**src/rtl/div_pkg.sv**
```systemverilog
// Shared definitions for the restoring-divide sequencer: state encoding and
// parameter helper functions.
package div_pkg;

    typedef enum logic [2:0] {
        S_IDLE  = 3'd0,
        S_INIT  = 3'd1,
        S_ITER  = 3'd2,
        S_DRAIN = 3'd3,
        S_RESP  = 3'd4
    } state_t;

    // Default watchdog budget: one step per quotient bit, plus the cycle that
    // sees dp_done, plus one cycle of slack.
    function automatic int wdog_default(input int data_width);
        return data_width + 2;
    endfunction

    // Number of bits needed to hold values 0..value.
    function automatic int bits_for(input int value);
        int w;
        w = 1;
        while ((1 << w) <= value) begin
            w++;
        end
        return w;
    endfunction

    function automatic int max_int(input int a, input int b);
        return (a > b) ? a : b;
    endfunction

endpackage

```
**src/rtl/divider_controller.sv**
```systemverilog
// Sequencing FSM for the restoring-divide datapath of the multi-cycle ALU.
// Takes an operand pair over valid/ready, screens divide-by-zero, walks the
// datapath one step per cycle and returns the quotient over valid/ready.
// Abort and the watchdog drain or abandon the datapath cleanly.
module divider_controller
    import div_pkg::*;
#(
    parameter int DATA_WIDTH    = 6,
    parameter int COUNTER_WIDTH = 3,
    parameter int WDOG_LIMIT    = wdog_default(DATA_WIDTH)
) (
    input  logic                  CLK,
    input  logic                  RST,
    input  logic                  req_valid,
    output logic                  req_ready,
    input  logic [DATA_WIDTH-1:0] Operand1,
    input  logic [DATA_WIDTH-1:0] Operand2,
    input  logic                  abort,
    output logic [DATA_WIDTH-1:0] dp_Operand1,
    output logic [DATA_WIDTH-1:0] dp_Operand2,
    output logic                  initialize,
    output logic                  load_divident,
    output logic                  sh_en,
    input  logic                  dp_gt,
    input  logic                  dp_done,
    input  logic [DATA_WIDTH-1:0] dp_result,
    output logic                  rsp_valid,
    input  logic                  rsp_ready,
    output logic [DATA_WIDTH-1:0] quotient,
    output logic                  div_by_zero,
    output logic                  wdog_err,
    output logic                  busy
);

    // The watchdog must reach WDOG_LIMIT-1; it is also kept at least one bit
    // wider than the datapath step counter so it can always count past a
    // full divide.
    localparam int WDOG_W = max_int(bits_for(WDOG_LIMIT), COUNTER_WIDTH + 1);
    localparam logic [WDOG_W-1:0] WDOG_LAST = WDOG_W'(WDOG_LIMIT - 1);

    state_t                  state_reg;
    logic [DATA_WIDTH-1:0]   op1_reg;
    logic [DATA_WIDTH-1:0]   op2_reg;
    logic [DATA_WIDTH-1:0]   quotient_reg;
    logic                    dbz_reg;
    logic                    wdog_err_reg;
    logic                    rsp_valid_reg;
    logic                    req_ready_reg;
    logic                    busy_reg;
    logic                    initialize_reg;
    logic [WDOG_W-1:0]       wdog_cnt_reg;

    // State register, watchdog, operand/response registers and the registered strobes.
    always_ff @(posedge CLK) begin
        if (RST) begin
            state_reg      <= S_IDLE;
            op1_reg        <= '0;
            op2_reg        <= '0;
            quotient_reg   <= '0;
            dbz_reg        <= 1'b0;
            wdog_err_reg   <= 1'b0;
            rsp_valid_reg  <= 1'b0;
            req_ready_reg  <= 1'b1;
            busy_reg       <= 1'b0;
            initialize_reg <= 1'b0;
            wdog_cnt_reg   <= '0;
        end else begin
            case (state_reg)
                S_IDLE: begin
                    if (req_valid && req_ready_reg) begin
                        op1_reg       <= Operand1;
                        op2_reg       <= Operand2;
                        req_ready_reg <= 1'b0;
                        busy_reg      <= 1'b1;
                        wdog_err_reg  <= 1'b0;
                        if (Operand2 == '0) begin
                            // Answer immediately; the datapath is never touched.
                            quotient_reg  <= '1;
                            dbz_reg       <= 1'b1;
                            rsp_valid_reg <= 1'b1;
                            state_reg     <= S_RESP;
                        end else begin
                            dbz_reg        <= 1'b0;
                            initialize_reg <= 1'b1;
                            wdog_cnt_reg   <= '0;
                            state_reg      <= S_INIT;
                        end
                    end
                end
                S_INIT: begin
                    initialize_reg <= 1'b0;
                    if (abort) begin
                        req_ready_reg <= 1'b1;
                        busy_reg      <= 1'b0;
                        state_reg     <= S_IDLE;
                    end else begin
                        state_reg <= S_ITER;
                    end
                end
                S_ITER: begin
                    wdog_cnt_reg <= wdog_cnt_reg + WDOG_W'(1);
                    if (dp_done) begin
                        quotient_reg  <= dp_result;
                        rsp_valid_reg <= 1'b1;
                        state_reg     <= S_RESP;
                    end else if (wdog_cnt_reg == WDOG_LAST) begin
                        quotient_reg  <= '0;
                        wdog_err_reg  <= 1'b1;
                        rsp_valid_reg <= 1'b1;
                        state_reg     <= S_RESP;
                    end else if (abort) begin
                        state_reg <= S_DRAIN;
                    end
                end
                S_DRAIN: begin
                    wdog_cnt_reg <= wdog_cnt_reg + WDOG_W'(1);
                    if (dp_done || (wdog_cnt_reg == WDOG_LAST)) begin
                        req_ready_reg <= 1'b1;
                        busy_reg      <= 1'b0;
                        state_reg     <= S_IDLE;
                    end
                end
                S_RESP: begin
                    if (rsp_ready) begin
                        rsp_valid_reg <= 1'b0;
                        req_ready_reg <= 1'b1;
                        busy_reg      <= 1'b0;
                        state_reg     <= S_IDLE;
                    end
                end
                default: begin
                    rsp_valid_reg  <= 1'b0;
                    initialize_reg <= 1'b0;
                    req_ready_reg  <= 1'b1;
                    busy_reg       <= 1'b0;
                    state_reg      <= S_IDLE;
                end
            endcase
        end
    end

    // Step strobes follow this cycle's dp_gt/dp_done, so they are decoded
    // from the current state rather than registered.
    always_comb begin
        load_divident = 1'b0;
        sh_en         = 1'b0;
        if (!dp_done) begin
            if (state_reg == S_ITER) begin
                load_divident = dp_gt;
                sh_en         = ~dp_gt;
            end else if (state_reg == S_DRAIN) begin
                sh_en = 1'b1;
            end
        end
    end

    assign req_ready   = req_ready_reg;
    assign busy        = busy_reg;
    assign initialize  = initialize_reg;
    assign dp_Operand1 = op1_reg;
    assign dp_Operand2 = op2_reg;
    assign rsp_valid   = rsp_valid_reg;
    assign quotient    = quotient_reg;
    assign div_by_zero = dbz_reg;
    assign wdog_err    = wdog_err_reg;

endmodule
```
**config.mk**
```make
export PLATFORM = asap7
export DESIGN_NAME = divider_controller
export DESIGN_NICKNAME = d
export VERILOG_FILES = /design/src/rtl/div_pkg.sv /design/src/rtl/divider_controller.sv
export SDC_FILE = /design/constraint.sdc
export NUM_CORES = 1
export LEC_CHECK = 0
export ABC_AREA = 1
export BUFFER_PORTS_ARGS = -buffer_cell BUFx4_ASAP7_75t_R
export CAP_MARGIN = 15
export CORE_UTILIZATION = 54
export CORNER = TC
export CTS_CLUSTER_DIAMETER = 25
export CTS_CLUSTER_SIZE = 12
export DETAILED_ROUTE_END_ITERATION = 6
export PLACE_DENSITY = 0.81
export SKIP_LAST_GASP = 1
export SYNTH_ARGS = -nofsm -noshare
export SYNTH_HDL_FRONTEND = slang
export SYNTH_SLANG_ARGS = --single-unit
```
**constraint.sdc**
```tcl
# times in ps, capacitances in fF
create_clock -name CLK -period 260 [get_ports CLK]
set_input_delay 52 -clock CLK [delete_from_list [all_inputs] [get_ports CLK]]
set_output_delay 52 -clock CLK [all_outputs]
set_load 2 [all_outputs]
```
# == After elaboration in Yosys (flattened, before gate mapping) ==
# Cells that the tools add are included.
# op_classes
addsub,1
eq_ne,15
n_mux,43
bitwise,4
n_reduce_logical,17
# ops
op,n
two-way mux 6 bit,4
two-way mux 1 bit,21
two-way mux 3 bit,7
inequality test 2 bit (second input constant),8
case mux 3 bit (5 select lines),1
case mux 6 bit (2 select lines),1
AND reduction 4 bit,3
case mux 1 bit (5 select lines),2
AND reduction 5 bit,2
two-way mux 4 bit,2
case mux 4 bit (2 select lines),1
== test 3 x 2 -> 1 bit (second input constant),2
logical NOT 6 bit,1
AND reduction 3 bit,2
adder 4 x 1 -> 4 bit (second input constant),1
== test 4 x 3 -> 1 bit (second input constant),1
inequality test 4 bit (second input constant),1
inverter 1 bit,4
case mux 1 bit (2 select lines),2
case mux 1 bit (4 select lines),1
nonzero test 2 bit,2
OR reduction 2 bit,2
== test 3 x 1 -> 1 bit (second input constant),1
== test 3 bit (second input constant),1
7 further kinds,7
# totals
register_bits,31
input_bits,25
out_inout_bits,26
wordCells,91

# == Depth between registers and ports, before layout ==
# Gate-level depths: netlist of run 1.
# depth
word_depth,4
mapped_depth,8
depth_no_buf,8

# == Worst setup path after synthesis of run 1 ==
# No wires, ideal clock.
# synth_path
path_kind,register -> register
startpoint,register state_reg[1]
endpoint,register quotient_reg[0] (netlist: quotient[0])
setup_time_ps,20.4
t_arrival_ps,229.3
required_ps,239.6
path_slack_ps,10.3
stages_incl_launch_ff,8
path_buffers,1
period_less_slack_ps,249.7
cell_sequence,DFFHQNx1 > INVx2 > NOR2x2 > OAI21x1 > NAND3x2 > BUFx12f > OAI21x1 > NOR2x2
# synth_via
elab_chain_len,3
word_cells_on_any_way,8
cone_classes,4 x eq/ne; 1 x mux; 3 x reduce/logical
# synth_lines
element,line,text
"start, declared",divider_controller.sv:41,state_t state_reg;
"start signal, assigned",divider_controller.sv:56,state_reg <= S_IDLE;
"start signal, assigned",divider_controller.sv:81,state_reg <= S_RESP;
"start signal, assigned",divider_controller.sv:86,state_reg <= S_INIT;
== test 3 x 2 -> 1 bit / logical NOT 3 bit (equally long branches),divider_controller.sv:68,case (state_reg)
inequality test 3 bit (no source line) (tied with other cells),-,
AND reduction 4 bit (no source line),-,
"end signal, assigned",divider_controller.sv:103,quotient_reg <= dp_result;
"end, declared",divider_controller.sv:44,logic [DATA_WIDTH-1:0] quotient_reg;
# Parallel ways exist; a longest one is shown, timed or not.
# A chain may end at the register's enable or synchronous reset.

# == Worst setup path after layout of run 1 ==
# layout_path
startpoint,register state_reg[1]
endpoint,output port sh_en
# layout_via
elab_chain_len,4
word_cells_on_any_way,5
cone_classes,2 x eq/ne; 3 x mux
# layout_lines
element,line,text
== test 3 x 2 -> 1 bit,divider_controller.sv:151,end else if (state_reg == S_DRAIN) begin
two-way mux 1 bit,divider_controller.sv:151,
two-way mux 1 bit *,divider_controller.sv:148,if (state_reg == S_ITER) begin
two-way mux 1 bit *,divider_controller.sv:147,if (!dp_done) begin
"end, declared",divider_controller.sv:23,"output logic sh_en,"
# Every way passes the cells marked *; elsewhere a longest branch is shown, timed or not.

==> results of run 1 <==
==> metal layers <==
layer  vias to the layer above  routed length (um)  GRT usage, %
M5                           0                  34          4.29
M4                          39                  32          2.99
M3                          75                 220          15.3
M2                         951                 194          16.9
M6                           0                   0             0
M1                         796                   -             -
M7                           -                   0             0
==> final cells by class <==
| type | instances | area, um^2 | share of cell area [%] |
|---|---|---|---|
| sequential | 31 | 9.04 | 26.3 |
| clock buffer | 7 | 0.685 | 1.99 |
| clock inverter | 1 | 0.0729 | 0.212 |
| timing repair buffer | 68 | 6.75 | 19.7 |
| multi-input combinational | 130 | 14.3 | 41.7 |
| inverter | 43 | 2.01 | 5.86 |
| tap | 50 | 1.46 | 4.24 |
==> cells in the mapped netlist, drive strengths merged <==
library cell	number	area, um^2
AOI22	1	0.146
AO21	10	0.875
OAI21	15	1.75
DFFHQN	31	9.04
AND3	4	0.350
AOI21	14	1.63
OA21	25	2.55
NOR2	22	2.45
INV	43	1.98
OA211	1	0.117
AND2	8	0.875
AOI211	1	0.175
BUF	7	0.889
XNOR2	1	0.160
NAND2	23	2.13
NAND3	4	0.773
==> worst reg2reg max path: cells and delay by family, from the launching register on <==
| kind | cells | stage delay (ps) |
|---|---|---|
| simple gates | 5 | 97 |
| compound gates | 1 | 24 |
| buf+inv | 2 | 50 |
| flops | 1 | 67 |
==> metrics by stage <==
stage	utilization, %	std cells	area [um^2]	power (mW)	worst slack [ps]
after floorplan	-	210	25.9	0.659	10.3
after global placement	69.8	311	32.3	0.756	17.8
after detailed placement	69.8	311	32.3	0.760	13.3
after CTS	72.3	323	33.5	0.863	-0.927
after global routing	74.2	330	34.4	0.932	-0.358
final	74.2	330	34.4	0.898	10.2
==> worst min path at each step <==
stage,startpoint,end,slack (ps),depth (start not counted)
after floorplan,quotient[0]$_SDFFE_PP0P_,quotient[0]$_SDFFE_PP0P_,69,2
after CTS,Operand1[2],dp_Operand1[2]$_SDFFE_PP0P_,39,3
final,Operand1[4],dp_Operand1[4]$_SDFFE_PP0P_,41,3
after global routing,Operand1[2],dp_Operand1[2]$_SDFFE_PP0P_,37,3
after detailed placement,initialize$_SDFFE_PP0P_,initialize$_SDFFE_PP0P_,64,3
after global placement,rsp_valid$_SDFFE_PP0P_,rsp_valid$_SDFFE_PP0P_,63,3
==> layout by cell type (no fill, tap or decap), drive strengths merged <==
cell type and n:
OA21 25, AO21 10, INV 44, OA211 1, NAND2 23, DFFHQN 31
AOI211 1, XNOR2 1, AOI21 14, OAI21 15, BUF 75, AOI22 1
NOR2 22, AND3 4, AND2 8, NAND3 5
==> repair_timing <==
action | CTS | global route
setup buffers | 4 | 6
hold buffers | 0 | 0
gates cloned | 0 | 1
hold endpoints to repair | 0 | 0
pin swaps | 2 | 4
resized for setup | 1 | 5
endpoints found under the setup margin | 2 | 10
==> power by group through the flow <==
| stage | registers, mW | logic (mW) | clock network, mW |
|---|---|---|---|
| 2_1_floorplan | 0.270 | 0.389 | 0 |
| 3_3_place_gp | 0.266 | 0.490 | 0 |
| 3_5_place_dp | 0.267 | 0.493 | 0 |
| 4_1_cts | 0.259 | 0.509 | 0.0950 |
| 5_1_grt | 0.262 | 0.572 | 0.0987 |
| 6_report | 0.259 | 0.546 | 0.0935 |
==> kinds of logic after synthesis <==
logic type | share of synthesized area [%]
compound gates | 28.0
flops | 34.9
buf+inv | 11.1
xor+xnor | 0.619
simple gates | 25.4
==> results.txt, run 1 <==
----------------------------------------------------
[CTS]
  Clock slew seen by the registers of the worst setup and hold paths ... 31 ps
  Clock H-tree levels ... 2
  TritonCTS Sinks ... 31
  Worst-case clock buffer depth ... 2
  Clock tree from TritonCTS ... built
  Clock tree root buffer cell ... BUFx2_ASAP7_75t_R
  Number of buffers created by CTS ... 5
  Worst-skew pair later-pin latency ... 51 ps

[Synth]
  Mapped Avg Cell Area ... 0.123 um^2
  Unique masters post-synth ... 24
  Flip-flop and latch count after synthesis ... 31
  Cells after Synth ... 210
  Fraction of the yosys area taken by sequential cells ... 34.9%
  YS warnings ... 1
  Number of nets in the synthesized netlist ... 235
  Netlist area before placement ... 25.9 um^2

[Route]
  Antenna viol nets, final ... 0
  Final WL ... 482 um
  Routed len/inst ... 1.46 um
  Count of TritonRoute iterations in the first routing pass ... 2
  Count of routing violations after the opening detailed-route iteration ... 23
  Via count ... 1861
  Count of unresolved DRC violations after routing ... 0
  Routed vias/inst ... 5.64

[Global route]
  First-pass GRT wire length ... 804 um
  Overflow after GRT ... 0
  Total routing usage reported by global routing ... 8.07%
  Vias in the first global route ... 1885
  Pin count of the biggest net entering global routing ... 15

[Timing]
  Final number of setup-violating endpoints ... 0
  Maximum clock rate ... 4000 MHz
  Number of endpoints with negative hold slack in the final report ... 0
  Setup TNS after final layout ... 0 ps
  Hold slack final ... 41.0 ps
  Minimum period implied by the final worst setup slack ... 250 ps
  Worst slew margin relative to its limit ... 78.6%
  Pins Over Slew Limit ... 0
  Actual transition at the worst max-transition pin ... 68.6 ps
  Share of the clock period used by the worst path after layout ... 96.1%
  Setup skew after layout ... 4.62 ps

[Die]
  Count of standard-cell rows ... 25
  Height of the die ... 8.92 um
  Starting utilization of the core area ... 55.9%
  I/O pin total ... 51
  Core Footprint ... 46.3 um^2
  Area of the die ... 79.6 um^2
  Horiz. Die Dim ... 8.92 um

[Critical path]
  Launch point of the worst path ... state_reg[1]$_SDFFE_PP0P_
  Type of the worst setup path ... flip-flop to output port
  Arr. time, crit path ... 198 ps
  Endpoint of the worst setup timing path ... sh_en
  Kind of end point of the critical path ... output port
  Reg2Reg Depth ... 8
  Buffers & Inverters on Critical Path ... 3
  Worst R2R Start ... state_reg[2]$_SDFFE_PP0P_
  Required time at the worst-slack endpoint ... 208 ps
  CP Cell Sequence ... BUFx3, INVx4, NAND2x2, AOI211x1, BUFx5
  Critical Path Fanout Max ... 4
  Worst path depth ... 5
  Critical Path Source Type ... flip-flop
  Largest delay share family, worst path ... buffers and inverters
  Setup slack, reg-to-reg ... 12 ps
  FF-to-FF End ... state_reg[1]$_SDFFE_PP0P_
  Critical Path Max Stage Delay ... 60 ps
  Standard cell with the maximum stage delay on the critical path ... DFFHQNx1_ASAP7_75t_R

[Pwr]
  Combinational cell fraction of total power ... 60.8%
  Clock network fraction of total power ... 10.4%
  Maximum VDD drop ... 5820 uV
  Power share of the sequential group ... 28.8%
  Sw Share ... 40.6%
  Cell-internal power ... 533 uW
  Sw power ... 364 uW
  Pleak ... 32.0 nW
  Pwr dens ... 26100 nW/um^2

[Worst hold path]
  Worst hold path class ... primary input to flip-flop

[Run status]
  Run status ... complete, no violations

[Layout]
  Final net count ... 304
  Diodes inserted ... 0
  Filler cell count ... 269
  Ratio of cells with drive above 1 in the final layout ... 46.1%
  Area added between synthesis and finish ... 32.7%

[Placed design]
  RePlAce Congestion ... 0.501
  DP HPWL ... 377 um
  PortBufs ... 50

[Flow run]
  Max Cap Viol ... 0

----------------------------------------------------
(Power assumes the default switching activity.)
==> run 2: changes to the inputs <==
BUFFER_PORTS_ARGS = default   (was -buffer_cell BUFx4_ASAP7_75t_R)
CORE_UTILIZATION = 55   (was 54)
DONT_BUFFER_PORTS = 1   (was default)
PLACE_DENSITY = 0.73   (was 0.81)
SLEW_MARGIN = 20   (was default)
==> run 2 against run 1 <==
  * Register-to-register slack gained 2 ps
  * Clock-buffer cell count up 1
  * Non-clock buffer count down 57
  * Sequential share of layout area is 5.1 points higher
  * Largest power group unchanged
==> results.txt, run 2 (synthesis results as in run 1) <==
----------------------------------------------------
[Placed design]
  RePlAce Congestion ... 0.514 (+2.7%)
  DP HPWL ... 369 um (-2.2%)
  Post-place setup slack ... 10.5 ps (-2.73 ps)
  Number of cells in the design after placement ... 259 (-17%)
  PortBufs ... 0 (-100%)

[Timing]
  Least setup slack across all paths after layout ... 9.96 ps (-0.207 ps)
  Maximum clock rate ... 4000 MHz (about the same)
  Setup repair after global routing missed its margin ... no
  Pins Over Slew Limit ... 0 (unchanged)
  Final number of setup-violating endpoints ... 0 (unchanged)
  Share of the clock period used by the worst path after layout ... 96.2% (about the same)
  Actual transition at the worst max-transition pin ... 101 ps (+32.4 ps)
  Setup skew after layout ... 4.21 ps (-0.408 ps)
  Minimum period implied by the final worst setup slack ... 250 ps (+0.207 ps)
  Worst slew margin relative to its limit ... 68.5% (-10 points)
  Number of endpoints with negative hold slack in the final report ... 0 (unchanged)
  Setup TNS after final layout ... 0 ps (unchanged)

[CTS]
  Clock tree from TritonCTS ... built
  TritonCTS Sinks ... 31 (unchanged)
  Worst-skew pair later-pin latency ... 51 ps (about the same)
  Clock tree root buffer cell ... BUFx2_ASAP7_75t_R
  Clock H-tree levels ... 2 (unchanged)
  Clock slew seen by the registers of the worst setup and hold paths ... 31 ps (about the same)
  Worst-case clock buffer depth ... 2 (unchanged)
  Number of buffers created by CTS ... 5 (unchanged)

[Pwr]
  Total power of the final layout ... 819 uW (-8.7%)
  Clock network fraction of total power ... 15.7% (+5.3 points)
  Pleak ... 23.8 nW (-26%)
  Power share of the sequential group ... 31.6% (+2.8 points)
  Combinational cell fraction of total power ... 52.6% (-8.2 points)
  Sw Share ... 42.3% (+1.7 points)
  Maximum VDD drop ... 4430 uV (-24%)
  Sw power ... 346 uW (-5.0%)
  Cell-internal power ... 473 uW (-11%)
  Pwr dens ... 28500 nW/um^2 (+9.0%)

[Route]
  M2 routed wirelength after detailed routing ... 165 um (-15%)
  Antenna viol nets, final ... 0 (unchanged)
  Count of routing violations after the opening detailed-route iteration ... 31 (+35%)
  Via count ... 1699 (-8.7%)
  Routed vias/inst ... 6.22 (+10%)
  Routed len/inst ... 1.71 um (+17%)
  Count of TritonRoute iterations in the first routing pass ... 2 (unchanged)
  Final WL ... 467 um (-3.1%)
  Length of routed M3 wiring ... 221 um (+0.45%)
  Count of unresolved DRC violations after routing ... 0 (unchanged)
  Wire length on M4 ... 53 um (+66%)

[Layout]
  Most frequent cells in the layout ... INVx1_ASAP7_75t_R (39), DFFHQNx1_ASAP7_75t_R (31), OA21x2_ASAP7_75t_R (25)
  Diodes inserted ... 0 (unchanged)
  Finished Core Util ... 62.6% (-12 points)
  Number of cells in the finished layout apart from fillers ... 273 (-17%)
  Most common library cell in the layout ignoring fill and taps ... INVx1_ASAP7_75t_R
  Ratio of cells with drive above 1 in the final layout ... 31.8% (-14 points)
  Final net count ... 247 (-19%)
  Area added between synthesis and finish ... 11.1%

[Critical path]
  Kind of end point of the critical path ... output port
  Critical Path Fanout Max ... 4 (unchanged)
  Arr. time, crit path ... 198 ps (about the same)
  Required time at the worst-slack endpoint ... 208 ps (about the same)
  Critical Path Source Type ... flip-flop
  Type of the worst setup path ... flip-flop to output port

[Global route]
  Vias in the first global route ... 1704 (-9.6%)
  First-pass GRT wire length ... 726 um (-9.7%)
  Pin count of the biggest net entering global routing ... 16 (+1)
  Total routing usage reported by global routing ... 7.51% (-0.56 points)
  Overflow after GRT ... 0 (unchanged)

[Die]
  Core Footprint ... 45.9 um^2 (-0.79%)
  Horiz. Die Dim ... 8.86 um (-0.71%)
  Starting utilization of the core area ... 56.4% (+0.44 points)
  I/O pin total ... 51 (unchanged)
  Count of standard-cell rows ... 25 (unchanged)
  Height of the die ... 8.86 um (-0.71%)
  Area of the die ... 78.5 um^2 (-1.4%)

[Flow run]
  Max Cap Viol ... 0 (unchanged)

[Run status]
  Run status ... complete, no violations

[Worst hold path]
  Worst hold path class ... primary input to flip-flop

----------------------------------------------------
run 2: critical path: stages (launching register included):
cell                  delay (ps)
DFFHQNx1_ASAP7_75t_R          67
NAND2x2_ASAP7_75t_R           31
NOR2x2_ASAP7_75t_R            23
AND3x1_ASAP7_75t_R            25
run 2: path summary, 6_finish.rpt:
check        cells past startpoint  slack (ps)                       from                           end
min reg2reg                      2          70   quotient[2]$_SDFFE_PP0P_      quotient[2]$_SDFFE_PP0P_
max reg2reg                      7          14  state_reg[2]$_SDFFE_PP0P_  wdog_cnt_reg[2]$_SDFFE_PP0P_
max                              3          10  state_reg[2]$_SDFFE_PP0P_                 load_divident
min                              2           5                        RST     state_reg[1]$_SDFFE_PP0P_
run 2: layout make-up:
cell class	instances	area [um^2]
fillers	264	17.2
multi-input cells	130	14.3
flip-flops and latches	31	9.04
inverters	43	1.98
well taps	50	1.46
clock buffers	8	1.08
repair buffers	11	0.933
run 2: layer usage:
metal	track usage [%]	part of all wire, %
M5	3.16	5.8
M4	4.49	11
M6	0	0
M3	15.1	47
M7	0	0
M2	13.9	35
run 2: power by group through the flow:
| stage | combinational, mW | sequential (mW) | clock, mW |
|---|---|---|---|
| floorplan | 0.389 | 0.270 | 0 |
| global placement | 0.404 | 0.266 | 0 |
| detailed placement | 0.410 | 0.267 | 0 |
| CTS | 0.412 | 0.260 | 0.130 |
| global route | 0.449 | 0.262 | 0.134 |
| finish | 0.431 | 0.259 | 0.129 |
run 2: metrics by stage:
step                      hold WS [ps]  instance area (um^2)
final                             5.42                  28.8
after global routing              1.88                  28.8
after CTS                         1.75                  28.1
after detailed placement          48.2                  27.0
after global placement            48.1                  27.0
after floorplan                   68.7                  25.9
run 2: timing repair:
action,in CTS,in global routing
setup endpoints to repair,0,5
gates resized for setup,0,1
endpoints found under the hold margin,8,1
hold buffers,1,1
setup buffers,0,3
